## src/rtl/parity_frame_generator.sv

```systemverilog
// Streaming per-word parity generator that closes every frame with a
// longitudinal-parity (LRC) trailer word on a valid/ready output stream.
module parity_frame_generator #(
    parameter int DATA_W = 4,
    parameter int CNT_W  = 8
) (
    input  logic              clk,
    input  logic              rst_n,
    input  logic              odd_sel,
    input  logic              in_valid,
    output logic              in_ready,
    input  logic [DATA_W-1:0] in_data,
    input  logic              in_last,
    output logic              out_valid,
    input  logic              out_ready,
    output logic [DATA_W:0]   out_data,
    output logic              out_last,
    output logic              out_is_lrc,
    output logic [CNT_W-1:0]  frame_cnt,
    output logic              busy
);

    typedef enum logic [1:0] {
        IDLE    = 2'd0,
        STREAM  = 2'd1,
        TRAILER = 2'd2
    } state_t;

    state_t            state;
    logic [DATA_W-1:0] lrc;
    logic              mode;

    logic              slot_free;
    logic              accept;
    logic              beat_mode;
    logic              load_trailer;
    logic [DATA_W-1:0] trailer_word;

    // The output register can take a new word when it is empty or being drained.
    assign slot_free    = !out_valid || out_ready;
    assign in_ready     = rst_n && (state != TRAILER) && slot_free;
    assign accept       = in_valid && in_ready;
    // The first beat of a frame uses odd_sel directly; later beats use the latched mode.
    assign beat_mode    = (state == IDLE) ? odd_sel : mode;
    assign load_trailer = (state == TRAILER) && slot_free;
    assign trailer_word = lrc ^ {DATA_W{mode}};
    assign busy         = (state != IDLE);

    // NOTE: all state here is updated with non-blocking assignments so every
    // register samples the pre-edge values, independent of statement order.
    always_ff @(posedge clk or negedge rst_n) begin
        if (!rst_n) begin
            state      <= IDLE;
            lrc        <= '0;
            mode       <= 1'b0;
            out_valid  <= 1'b0;
            out_data   <= '0;
            out_last   <= 1'b0;
            out_is_lrc <= 1'b0;
            frame_cnt  <= '0;
        end else begin
            case (state)
                IDLE: begin
                    if (accept) begin
                        mode  <= odd_sel;
                        state <= in_last ? TRAILER : STREAM;
                    end
                end
                STREAM: begin
                    if (accept && in_last) begin
                        state <= TRAILER;
                    end
                end
                TRAILER: begin
                    if (slot_free) begin
                        state <= IDLE;
                    end
                end
                default: state <= IDLE;
            endcase

            if (accept) begin
                out_data   <= {(^in_data) ^ beat_mode, in_data};
                out_valid  <= 1'b1;
                out_last   <= 1'b0;
                out_is_lrc <= 1'b0;
                lrc        <= lrc ^ in_data;
            end else if (load_trailer) begin
                out_data   <= {(^trailer_word) ^ mode, trailer_word};
                out_valid  <= 1'b1;
                out_last   <= 1'b1;
                out_is_lrc <= 1'b1;
                lrc        <= '0;
                frame_cnt  <= frame_cnt + CNT_W'(1);
            end else if (out_ready) begin
                // Payload fields hold their last value once the word is consumed.
                out_valid <= 1'b0;
            end
        end
    end

endmodule

```

## config.mk

```make
export PLATFORM = ihp-sg13g2
export DESIGN_NAME = parity_frame_generator
export DESIGN_NICKNAME = d
export VERILOG_FILES = /design/src/rtl/parity_frame_generator.sv
export SDC_FILE = /design/constraint.sdc
export NUM_CORES = 1
export LEC_CHECK = 0
export ABC_AREA = 1
export BUFFER_PORTS_ARGS = -buffer_cell sg13g2_buf_2
export CELL_PAD_IN_SITES_DETAIL_PLACEMENT = 0
export CELL_PAD_IN_SITES_GLOBAL_PLACEMENT = 1
export CORE_MARGIN = 20
export CORE_UTILIZATION = 30
export CTS_CLUSTER_SIZE = 7
export DETAILED_ROUTE_END_ITERATION = 16
export PLACE_DENSITY = 0.63
export SYNTH_ARGS = -nofsm -noshare
export SYNTH_HDL_FRONTEND = slang
export SYNTH_SLANG_ARGS = --single-unit
export TNS_END_PERCENT = 1
```

## constraint.sdc

```tcl
create_clock -name clk -period 1.06 [get_ports clk]
set_input_delay 0.106 -clock clk [delete_from_list [all_inputs] [get_ports clk]]
set_output_delay 0.106 -clock clk [all_outputs]
set_load 0.01 [all_outputs]
```

## Word-level counts from Yosys, hierarchy flattened

Cells that the tools add are included.

- Register bits: 22
- Input port bits: 10
- Logic and storage cells: 50

- Bitwise gates (word level): 5
- Add/subtract/negate cells: 1
- Multiplexer cells: 15
- Eq/ne operators: 6
- Reduce and logical (&&, ||, !) cells: 16

Operators by type and width:

| kind | number |
|---|---|
| two-way mux 5 bit | 2 |
| adder 8 x 1 -> 8 bit (second input constant) | 1 |
| two-way mux 2 bit | 4 |
| two-way mux 4 bit | 2 |
| inequality test 2 bit (second input constant) | 4 |
| parity 4 bit | 2 |
| bitwise XOR 4 bit | 2 |
| two-way mux 1 bit | 6 |
| case mux 2 bit (3 select lines) | 1 |
| logical AND 1 bit | 5 |
| AND reduction 2 bit | 2 |
| nonzero test 2 bit | 2 |
| AND reduction 3 bit | 1 |
| nonzero test 3 bit | 1 |
| == test 2 x 1 -> 1 bit (second input constant) | 1 |
| == test 2 bit (second input constant) | 1 |
| zero test 2 bit | 1 |
| bitwise XOR 1 bit | 2 |
| zero test 1 bit | 1 |
| logical OR 1 bit | 1 |
| NOT 1 bit | 1 |

## Depth between registers and ports, before layout

Gate-level depths: netlist of run 1.

- Depth after elaboration: 7
- Gate-level depth with buffers: 11
- Gate-level depth less buffers: 10

## Worst setup path after synthesis of run 1

OpenSTA, ideal clock, no wires.

- Path type: register -> register
- Start: reg state[1]
- End: reg frame_cnt[7]
- Setup slack: 66 ps
- Arrival time: 871 ps
- Setup time: 123 ps
- Cell stages (with the launch flop): 11
- Required time: 937 ps
- Cell sequence: dfrbpq_1 inv_4 nor2_2 inv_1 nor2_2 nand2_2 nor2b_2 nand2_2 nor2b_2 nand2_2 xnor2_1

- Cells in the longest elaborated chain, start to end: 6

Ends and longest elaborated chain:

| element | line | text |
|---|---|---|
| start, declared | 29 | `state_t state;` |
| start signal, assigned | 66 | `state <= in_last ? TRAILER : STREAM;` |
| inequality test 2 bit | 41 | `assign in_ready = rst_n && (state != TRAILER) && slot_free;` |
| logical AND 1 bit (2 in series) | 41 |  |
| logical AND 1 bit | 42 | `assign accept = in_valid && in_ready;` |
| NOT 1 bit (no source line) | -- |  |
| AND reduction 2 bit (no source line) * | -- |  |
| end signal, assigned | 94 | `frame_cnt <= frame_cnt + CNT_W'(1);` |
| end, declared | 19 | `output logic [CNT_W-1:0] frame_cnt,` |

Mark *: on every way between the ends. The rest lies on a longest branch, timed or not.
A chain may end at the register's enable or synchronous reset.

## Worst setup path in the final report of run 1

Same ends and word-level chain as after synthesis.

==> run summary, run 1 <==
The run finished with clean final reports. The number of antenna repair diodes is 0. The slew at the pin closest to its max-slew limit is 0.219 ns. In this run the number of H-tree levels came out at 2. The number of pins exceeding their max-slew limit in the final report came out at 0.

The maximum number of pins on one net before global-route repair is 9. The max-fanout violation count is 0. The detailed-router iteration count before antenna repair is 4. The flow inserted 0 tap cells. The floorplan step set the die height to 122 um.

The die covers 14,900 um2. The setup violation total in the final timing report is 0. The required time of the critical path is 1.13 ns. The most frequent standard cell in the layout excluding fill and tap cells is sg13g2_buf_2.

The count of unresolved DRC violations after routing came out at 0. After synthesis, the mean cell area works out to 16.1 um2. The starting DRC count in detailed routing came out at 46.

The net count reported at finish is 183. The remaining max-slew budget at the tightest pin came out at 91.3%. The CTS tree is done. The average routed wire per standard cell came out at 21.3 um. The initial standard-cell utilization of the core is 31.3%. The peak supply drop came out at 8.12 mV. For the final database, setup skew stands at 0.00309 ns. The global-route wire length before repair came out at 6000 um. The area growth from synthesis to layout is 21.5%. The insertion delay of the later-clocked pin in the worst-skew pair came out at 0.19 ns. The number of cells after detailed placement is 161. In this run the tool buffered the top-level ports with 27 buffer cells. The share of the synthesized area in the top cell type came out at 53.1%. The clock tree buffer depth came out at 2. The global placer's final weighted congestion came out at 0.514. Clock-pin slew was measured on the worst setup and hold paths at 0.04 ns.

The number of top-level design ports is 28. The unique cell type count in the Yosys netlist came out at 21. The static leakage is 260 nW. The final cell count without fillers is 173. Synthesis inferred 22 register bits. The final route contains 880 vias.

The count of clock tree sinks is 22. Synthesis handed over a netlist of 126 instances. In this run the horizontal extent of the chip is 122 um. Setup repair after global routing could not meet its margin everywhere. The final-layout fill cell count is 431. The via count of the first global-routing pass came out at 993. The warning count from the yosys run came out at 1. The number of antenna violations at the first check in global routing is 0. Leaving out fill and tap cells, the most frequent cells in the layout are sg13g2_buf_2 (28), sg13g2_dfrbpq_1 (20), sg13g2_inv_1 (19). The via density per instance is 5.09.

The post-synthesis net count came out at 136. The final worst hold slack is 0.106 ns. The largest fanout of any net on the critical path came out at 3. The post-cts hold buffer count is 0. The total core area is 6480 um2.

In the global route stage, overall resource usage came out at 3.74%. The total number of placement rows came out at 21. The tree is rooted in a sg13g2_buf_4. The post-layout minimum cycle time came out at 0.988 ns. The portion of the clock cycle consumed by the worst path in the final layout is 93.2%. Power comes to 0.00270 W.

The utilization after layout came out at 38.0%. The number of nets still failing antenna checks after routing is 0. The overall routed net length came out at 3690 um.

After synthesis the cells add up to 2030 um2. The achievable clock frequency is 1.01 GHz. The biggest area consumer among synthesized cells is sg13g2_dfrbpq_1. Of the synthesized area, sequential elements account for 53.1%. The tool flagged a number of max-cap violations equal to 0. The worst setup path is captured at a flop. Data on the critical path arrives at its endpoint at 1.06 ns. The number of clock buffers added by TritonCTS is 5. Summed over all failing endpoints, the final setup total negative slack is 0 ns. STA classifies the critical path startpoint as a flop.

For this run the aggregate overflow at the end of global routing stands at 0. The layout cell share with drive strength beyond 1 came out at 28.3%. The number of hold-slack violations in the final timing report was 0. By startpoint and endpoint, the worst setup path is classified as reg2reg. The class of the tightest hold or removal check is in2reg. The HPWL after detailed placement came out at 2960 um.

The power per standard cell area came out at 1090 nW/um2. Sorting the synthesized cells by area gives the leading types as sg13g2_dfrbpq_1 (53%), sg13g2_nand2_1 (5.7%), sg13g2_xor2_1 (5.7%).
## registers in the layout, summed over array words and instances (netlist names)
signal,cells
lrc,4
out_valid,1
out_is_lrc,1
mode,1
state,2
out_data,5
frame_cnt,8
## path summary, 6_finish.rpt
| path | from | to | slack (ns) | cells after the start |
|---|---|---|---|---|
| worst min register to register | frame_cnt[7] | frame_cnt[7] | 0.28 | 1 |
| max in group asynchronous | rst_n | lrc[3] | 0.46 | 3 |
| min in group asynchronous | rst_n | state[1] | 0.34 | 2 |
| worst min-delay path | odd_sel | mode | 0.11 | 3 |
| worst max register to register | state[1] | frame_cnt[7] | 0.07 | 10 |
| worst max-delay path | state[1] | frame_cnt[7] | 0.07 | 10 |
## worst max-delay path, stage by stage, from the launching register on
cell and delay [ns]:
sg13g2_dfrbpq_2 0.20, sg13g2_inv_4 0.03, sg13g2_nor2_2 0.07, sg13g2_inv_1 0.05
sg13g2_nor2_2 0.07, sg13g2_nand2_2 0.08, sg13g2_nor2b_2 0.08, sg13g2_nand2_2 0.07
sg13g2_nor2b_2 0.08, sg13g2_nand2_2 0.06, sg13g2_xnor2_1 0.08
## cell families after synthesis
kind of cell / share of synthesized area, %
AND/OR/NAND/NOR: 19.2
XOR/XNOR: 10.0
flip-flops: 53.1
buffers and inverters: 6.71
AO/OA/AOI/OAI: 10.9
## repair_timing
| action | in CTS | in global routing |
|---|---|---|
| setup buffers | 0 | 5 |
| resized for setup | 1 | 4 |
| endpoints found under the setup margin | 2 | 13 |
| pin swaps | 0 | 4 |
## per-stage QoR
step | setup slack (ns) | instance area (um2)
2_1_floorplan | 0.0663 | 2030
3_3_place_gp | -0.0147 | 2330
3_5_place_dp | -0.00543 | 2330
4_1_cts | 0.0109 | 2420
5_1_grt | -0.0150 | 2460
6_report | 0.0720 | 2460
## per-layer routing
metal | wire (um) | track usage [%]
Metal2 | 2080 | 9.19
Metal5 | 0 | 0
Metal3 | 1600 | 6.14
Metal4 | 14 | 0
## synth_stat cells
cell type        instances
sg13g2_a21o_1            1
sg13g2_a21oi_1          11
sg13g2_and3_1            1
sg13g2_buf_1             2
sg13g2_dfrbpq_1         22
sg13g2_inv_1            17
sg13g2_inv_2             1
sg13g2_inv_4             2
sg13g2_nand2_1          16
sg13g2_nand2_2           4
sg13g2_nand2b_1          3
sg13g2_nand3_1           5
sg13g2_nor2_1            5
sg13g2_nor2_2            2
sg13g2_nor2b_1           4
sg13g2_nor2b_2           2
sg13g2_nor3_1            1
sg13g2_nor3_2            1
sg13g2_o21ai_1          12
sg13g2_xnor2_1           6
sg13g2_xor2_1            8
## power breakdown
| group | internal, W | switching, W |
|---|---|---|
| clock network | 0.000179 | 0.000175 |
| logic | 0.000358 | 0.000347 |
| registers | 0.00149 | 0.000142 |
| total | 0.00203 | 0.000664 |
## layout make-up
type                            count  area (um2)  share of cell area (%)
Inverter                           20         122                    4.93
Multi-Input combinational cell     82         822                    33.4
Clock buffer                        5        72.6                    2.95
Timing Repair Buffer               42         356                    14.4
Sequential cell                    22        1080                    43.9
Clock inverter                      2        10.9                   0.442
No activity file was read; power rests on OpenSTA's default activity.
==> inputs of run 2 (changes only) <==
CORE_MARGIN = 18   (was 20)
PLACE_DENSITY = 0.6   (was 0.63)
clock period = 1.1 ns   (was 1.06 ns; I/O delays follow)
==> run summary, run 2 (synthesized netlist as in run 1, its figures left out) <==
The flow ran to the end, and the final reports show no timing, DRC or antenna violations. The die boundary height is 118 um. The register with the most flip-flops in the layout has 8 of them. The floorplan die width came out at 118 um. The via count of the first global-routing pass was 1,015. The number of hold-slack violations in the final timing report came out at 0. The layout cell share with drive strength beyond 1 is 30.4%. The overall global routing resource usage came out at 4.03%. The static leakage is 257 nW. The number of top-level design ports came out at 28.

The signal on the critical path passes through nor2b_1 > buf_2 > nor2_2 > nand2_2 > nor2b_2 > nand2_2 > nor2b_2 > nand2_2 > xnor2_1. The count of clock tree sinks is 22. The via density per instance came out at 5.16. The setup violation total in the final timing report came out at 0.

The pre-CTS setup slack came out at 0.0411 ns. The count of unresolved DRC violations after routing came out at 0. The total power consumption of the routed design is 0.00260 W. The clock-pin transition on the worst setup and hold timing paths came out at 0.04 ns. Ranked by flip-flop count, first place goes to frame_cnt. In this run the worst path has a maximum fanout of 5.

Once placement finished, the instance area stood at 2330 um2. The number of cells after detailed placement is 161. The detailed-router iteration count before antenna repair came out at 4. The critical path is of the reg2reg type.

The die footprint is 14,000 um2. Summing over every cut layer, the via total after detailed routing is 882. The final cell count without fillers came out at 171. The average routed wire per standard cell came out at 21.7 um. The remaining max-slew budget at the tightest pin is 90.1%. The max-fanout violation count came out at 0. The starting DRC count in detailed routing came out at 46.

The number of antenna violations at the first check in global routing is 0. The initial standard-cell utilization of the core came out at 31.3%. The maximum number of pins on one net before global-route repair came out at 9.

The path class of the tightest hold or removal check is in2reg. The required time of the critical path is 1.18 ns. With fillers left out, the area of the finished cells amounts to 2460 um2. The number of antenna repair diodes came out at 0. The net count reported at finish is 181. The wire-length estimate of the detail-placed layout is 2900 um. In this run the register-to-register setup slack is 0.03 ns.

The data arrival time of the critical path came out at 1.14 ns. The number of nets still failing antenna checks after routing is 0. The largest registers in the layout are frame_cnt: 8 flops, out_data: 5 flops, lrc: 4 flops.

The post-cts hold buffer count came out at 0. The final critical path takes up 96.9% of the cycle. The largest stage delay on the critical path is 0.19 ns. The peak supply drop came out at 6.44 mV. The total core area is 6480 um2. The power per standard cell area came out at 1060 nW/um2. The total number of placement rows is 21. The number of max-capacitance violations reported came out at 0. The first global-routing pass estimated 6230 um of wire. The post-layout minimum cycle time is 1.07 ns.

In this run the clock root is driven by a sg13g2_buf_4. The area growth from synthesis to layout came out at 21.1%. The largest clock skew in the final design came out at 0.00276 ns. The CTS tree is done. The clock tree buffer depth came out at 2. The total overflow left after global routing is 0.

The overall routed net length came out at 3720 um. STA classifies the critical path startpoint as a flop. The most numerous cell type found on the critical path is sg13g2_nand2_2. Setup repair after global routing could not meet its margin everywhere. The number of buffers created by CTS came out at 5. The flow inserted 0 tap cells. The global placer's final weighted congestion came out at 0.489. The largest individual stage delay along the critical path comes from the cell sg13g2_dfrbpq_2. The H-tree level count came out at 2. The number of buffer cells added on primary ports came out at 27.

The least setup slack across all paths after layout is 0.0340 ns. The number of pins exceeding their max-slew limit in the final report is 0. The achievable clock frequency came out at 0.938 GHz. The insertion delay of the later-clocked pin in the worst-skew pair is 0.19 ns.

In the layout the commonest cells are sg13g2_buf_2 (29), sg13g2_dfrbpq_1 (20), sg13g2_inv_1 (18). STA classifies the critical path endpoint as a flop. The slew at the pin closest to its max-slew limit came out at 0.248 ns.

The most frequent standard cell in the layout excluding fill and tap cells is sg13g2_buf_2. The utilization after layout is 37.9%.
## run 2: changes by cell type in the layout (fill, tap and decap cells not counted), sizes merged
cell | before | now
buf | 47 | 45
## run 2: area by class of cell
cell class | instances | area [um2]
timing repair buffer | 40 | 343
fill | 445 | 4020
sequential | 22 | 1080
multi-input combinational | 82 | 826
inverter | 20 | 123
clock buffer | 5 | 72.6
clock inverter | 2 | 10.9
## run 2: routing by layer
metal / up-vias / global-route usage (%) / part of all wire [%] / routed length (um)
Metal2: 380 / 9.93 / 56 / 2080
Metal4: 0 / 0 / 0 / 0
Metal3: 0 / 6.61 / 44 / 1630
Metal5: - / 0 / 0 / 0
Metal1: 502 / - / - / -
## run 2: metrics by stage
step                      hold WS (ns)  setup TNS (ns)
after floorplan                  0.207               0
after global placement           0.268               0
after detailed placement         0.271               0
after CTS                       0.0990               0
after global routing             0.103         -0.0741
final                            0.104               0
## run 2: repair_timing
action | CTS | global route
resized for setup | 0 | 7
endpoints found under the setup margin | 0 | 11
setup buffers | 0 | 3
## run 2: final timing paths
| check | depth (start not counted) | startpoint | end |
|---|---|---|---|
| max reg2reg | 9 | out_valid | frame_cnt[7] |
| max in group asynchronous | 3 | rst_n | lrc[1] |
| min reg2reg | 1 | frame_cnt[7] | frame_cnt[7] |
| max | 9 | out_valid | frame_cnt[7] |
| min | 3 | odd_sel | mode |
| min in group asynchronous | 2 | rst_n | out_valid |
## run 2: worst max-delay path, delay by kind of cell (launching register included)
kind / cells / cell delay, ns
and+or+nand+nor: 7 / 0.58
buffers and inverters: 1 / 0.09
DFF: 1 / 0.19
xor gates and xnor gates: 1 / 0.08
## run 2: report_power, final
group          internal (W)  switching (W)  total [W]
registers           0.00144       0.000146    0.00159
clock network      0.000173       0.000183   0.000356
logic              0.000340       0.000322   0.000662
==> inputs of run 3 (changes only) <==
CORE_ASPECT_RATIO = 0.7   (was unset)
==> run summary, run 3 (synthesized netlist as in run 1, its figures left out) <==
The remaining max-slew budget at the tightest pin is 90.9%. The number of tapcells is 0. The type of the worst setup path is reg2reg. The flow ran to the end, and the final reports show no timing, DRC or antenna violations. STA classifies the critical path startpoint as a flop. Dividing the detail-routed wire length by the instance count gives 21.9 um. The number of buffers created by CTS came out at 5. The total number of placement rows is 17.

The least setup slack across all paths after layout is 0.0500 ns. More flip-flops sit in one register than any other, and that register is frame_cnt. Leaving out fill and tap cells, the most frequent cell in the layout is sg13g2_buf_2. Dividing the detail-routed via count by the number of cells gives 5.21. After detailed routing, the total wire length is 3790 um. The clock-pin transition on the worst setup and hold timing paths came out at 0.04 ns. The insertion delay of the later-clocked pin in the worst-skew pair is 0.19 ns. The switching power came out at 0.000655 W. The via count of the first global-routing pass is 1,003.

The pre-CTS setup slack came out at 0.00991 ns. The max-fanout violation count was 0. The number of max-capacitance violations reported came out at 0.

The largest fanout of any net on the critical path is 4. The via count of the routed design came out at 902. The final-layout fill cell count came out at 415. Leaving out fill and tap cells, the most frequent cells in the layout are sg13g2_buf_2 (27), sg13g2_dfrbpq_1 (21), sg13g2_inv_1 (18). The static leakage came out at 249 nW. The number of nets still failing antenna checks after routing is 0. For the worst setup path, the data required time is 1.18 ns.

The layout cell share with drive strength beyond 1 is 28.3%. The final critical path takes up 95.5% of the cycle. The tree built by TritonCTS fans out to 22 sinks. Static timing analysis puts the maximum clock frequency at 0.952 GHz. The sequential share of power is 60.2%. The detailed-router iteration count before antenna repair is 4. The number of hold-slack violations in the final timing report was 0. The floorplan die width came out at 134 um. The number of antenna violations at the first check in global routing was 0.

The routed length on Metal2 came out at 1910 um. Setup repair after global routing could not meet its margin everywhere. TritonCTS built the clock tree. STA classifies the critical path endpoint as a flop. The peak supply drop is 7.92 mV. The H-tree level count came out at 2. The number of antenna repair diodes came out at 0. The area growth from synthesis to layout came out at 21.7%. For this run, design rule violations remaining after detail routing come to 0. In this run the deepest clock path goes through 2 buffers. The die boundary height came out at 105 um. The total power consumption of the routed design came out at 0.00261 W.

The overall global routing resource usage is 4.06%. The Metal3 layer wire length in the routed design is 1880 um. In this run switching power makes up 25.1% of total power. The initial standard-cell utilization of the core came out at 32.2%. The share of power burned in the clock network is 13.4%.

The starting DRC count in detailed routing is 24. The number of pins exceeding their max-slew limit in the final report is 0. The min-delay analysis places its worst path in the category in2reg. After detailed routing, the Metal4 layer carries 0 um of wire.

The global placer's final weighted congestion came out at 0.486. The maximum number of pins on one net before global-route repair is 9. The register with the most flip-flops in the layout has 8 of them. In this run the tool buffered the top-level ports with 27 buffer cells. The first global-routing pass estimated 6160 um of wire. At the pin with the least slew margin, the transition time is 0.227 ns. The power per standard cell area came out at 1060 nW/um2. The global-route congestion overflow total came out at 0. The root buffer selected by CTS is sg13g2_buf_4. The net count reported at finish came out at 183.

The data arrival time of the critical path is 1.13 ns. The largest registers in the layout are frame_cnt: 8 flops, out_data: 5 flops, lrc: 4 flops. The share of total power dissipated in combinational logic is 26.4%.

The total core area is 6290 um2. The post-layout minimum cycle time is 1.05 ns. The die covers 14,100 um2.

The number of top-level design ports came out at 28. Measured on the finished design, the core utilization comes to 39.2%. The largest clock skew in the final design came out at 0.00337 ns.

The setup violation total in the final timing report is 0. Buffers inserted to repair hold after CTS numbered 0. The HPWL after detailed placement came out at 3080 um. The internal power is 0.00195 W.
run 3: cell type report:
cell class	instances	area, um2	area share (%)
Timing Repair Buffer	42	361	14.6
Inverter	20	123	5.00
Sequential cell	22	1080	43.7
Clock buffer	5	72.6	2.94
Multi-Input combinational cell	82	822	33.3
Clock inverter	2	10.9	0.441
run 3: critical path, cell delays in order (launching register included):
cell and delay (ns):
sg13g2_dfrbpq_2 0.21, sg13g2_inv_4 0.03, sg13g2_nor2_2 0.09, sg13g2_inv_2 0.04
sg13g2_nor2_2 0.10, sg13g2_nand2_2 0.09, sg13g2_nor2b_2 0.08, sg13g2_nand2_2 0.07
sg13g2_nor2b_2 0.09, sg13g2_nand2_2 0.06, sg13g2_xnor2_1 0.09
run 3: routing by layer:
| metal | track usage [%] | share of wire [%] | up-vias |
|---|---|---|---|
| Metal4 | 0 | 0 | 0 |
| Metal1 | - | - | 511 |
| Metal2 | 8.79 | 50 | 391 |
| Metal3 | 7.54 | 50 | 0 |
| Metal5 | 0 | 0 | - |
run 3: final timing paths:
kind	start	end	slack [ns]	depth (start not counted)
hold reg to reg	frame_cnt[7]	frame_cnt[7]	0.28	1
max in group asynchronous	rst_n	lrc[3]	0.55	3
hold / removal	odd_sel	mode	0.11	3
min in group asynchronous	rst_n	frame_cnt[6]	0.25	2
setup / recovery	state[1]	frame_cnt[7]	0.05	10
setup reg to reg	state[1]	frame_cnt[7]	0.05	10
run 3: timing repair:
item | CTS | global route
resized for setup | 0 | 4
pin swaps | 0 | 3
endpoints found under the setup margin | 1 | 13
setup buffers | 1 | 4
run 3: stage by stage:
| stage | std cells | area (um2) | hold slack, ns | setup TNS [ns] |
|---|---|---|---|---|
| after floorplan | 126 | 2030 | 0.207 | 0 |
| after global placement | 161 | 2340 | 0.272 | 0 |
| after detailed placement | 161 | 2340 | 0.274 | 0 |
| after CTS | 169 | 2430 | 0.106 | 0 |
| after global routing | 173 | 2470 | 0.120 | -0.163 |
| final | 173 | 2470 | 0.112 | 0 |
run 3: power groups by stage:
stage                     clock network [W]  registers [W]  logic [W]
after floorplan                           0        0.00159   0.000406
after global placement                    0        0.00159   0.000690
after detailed placement                  0        0.00159   0.000689
after CTS                          0.000365        0.00158   0.000693
after global routing               0.000407        0.00161   0.000775
final                              0.000350        0.00157   0.000688
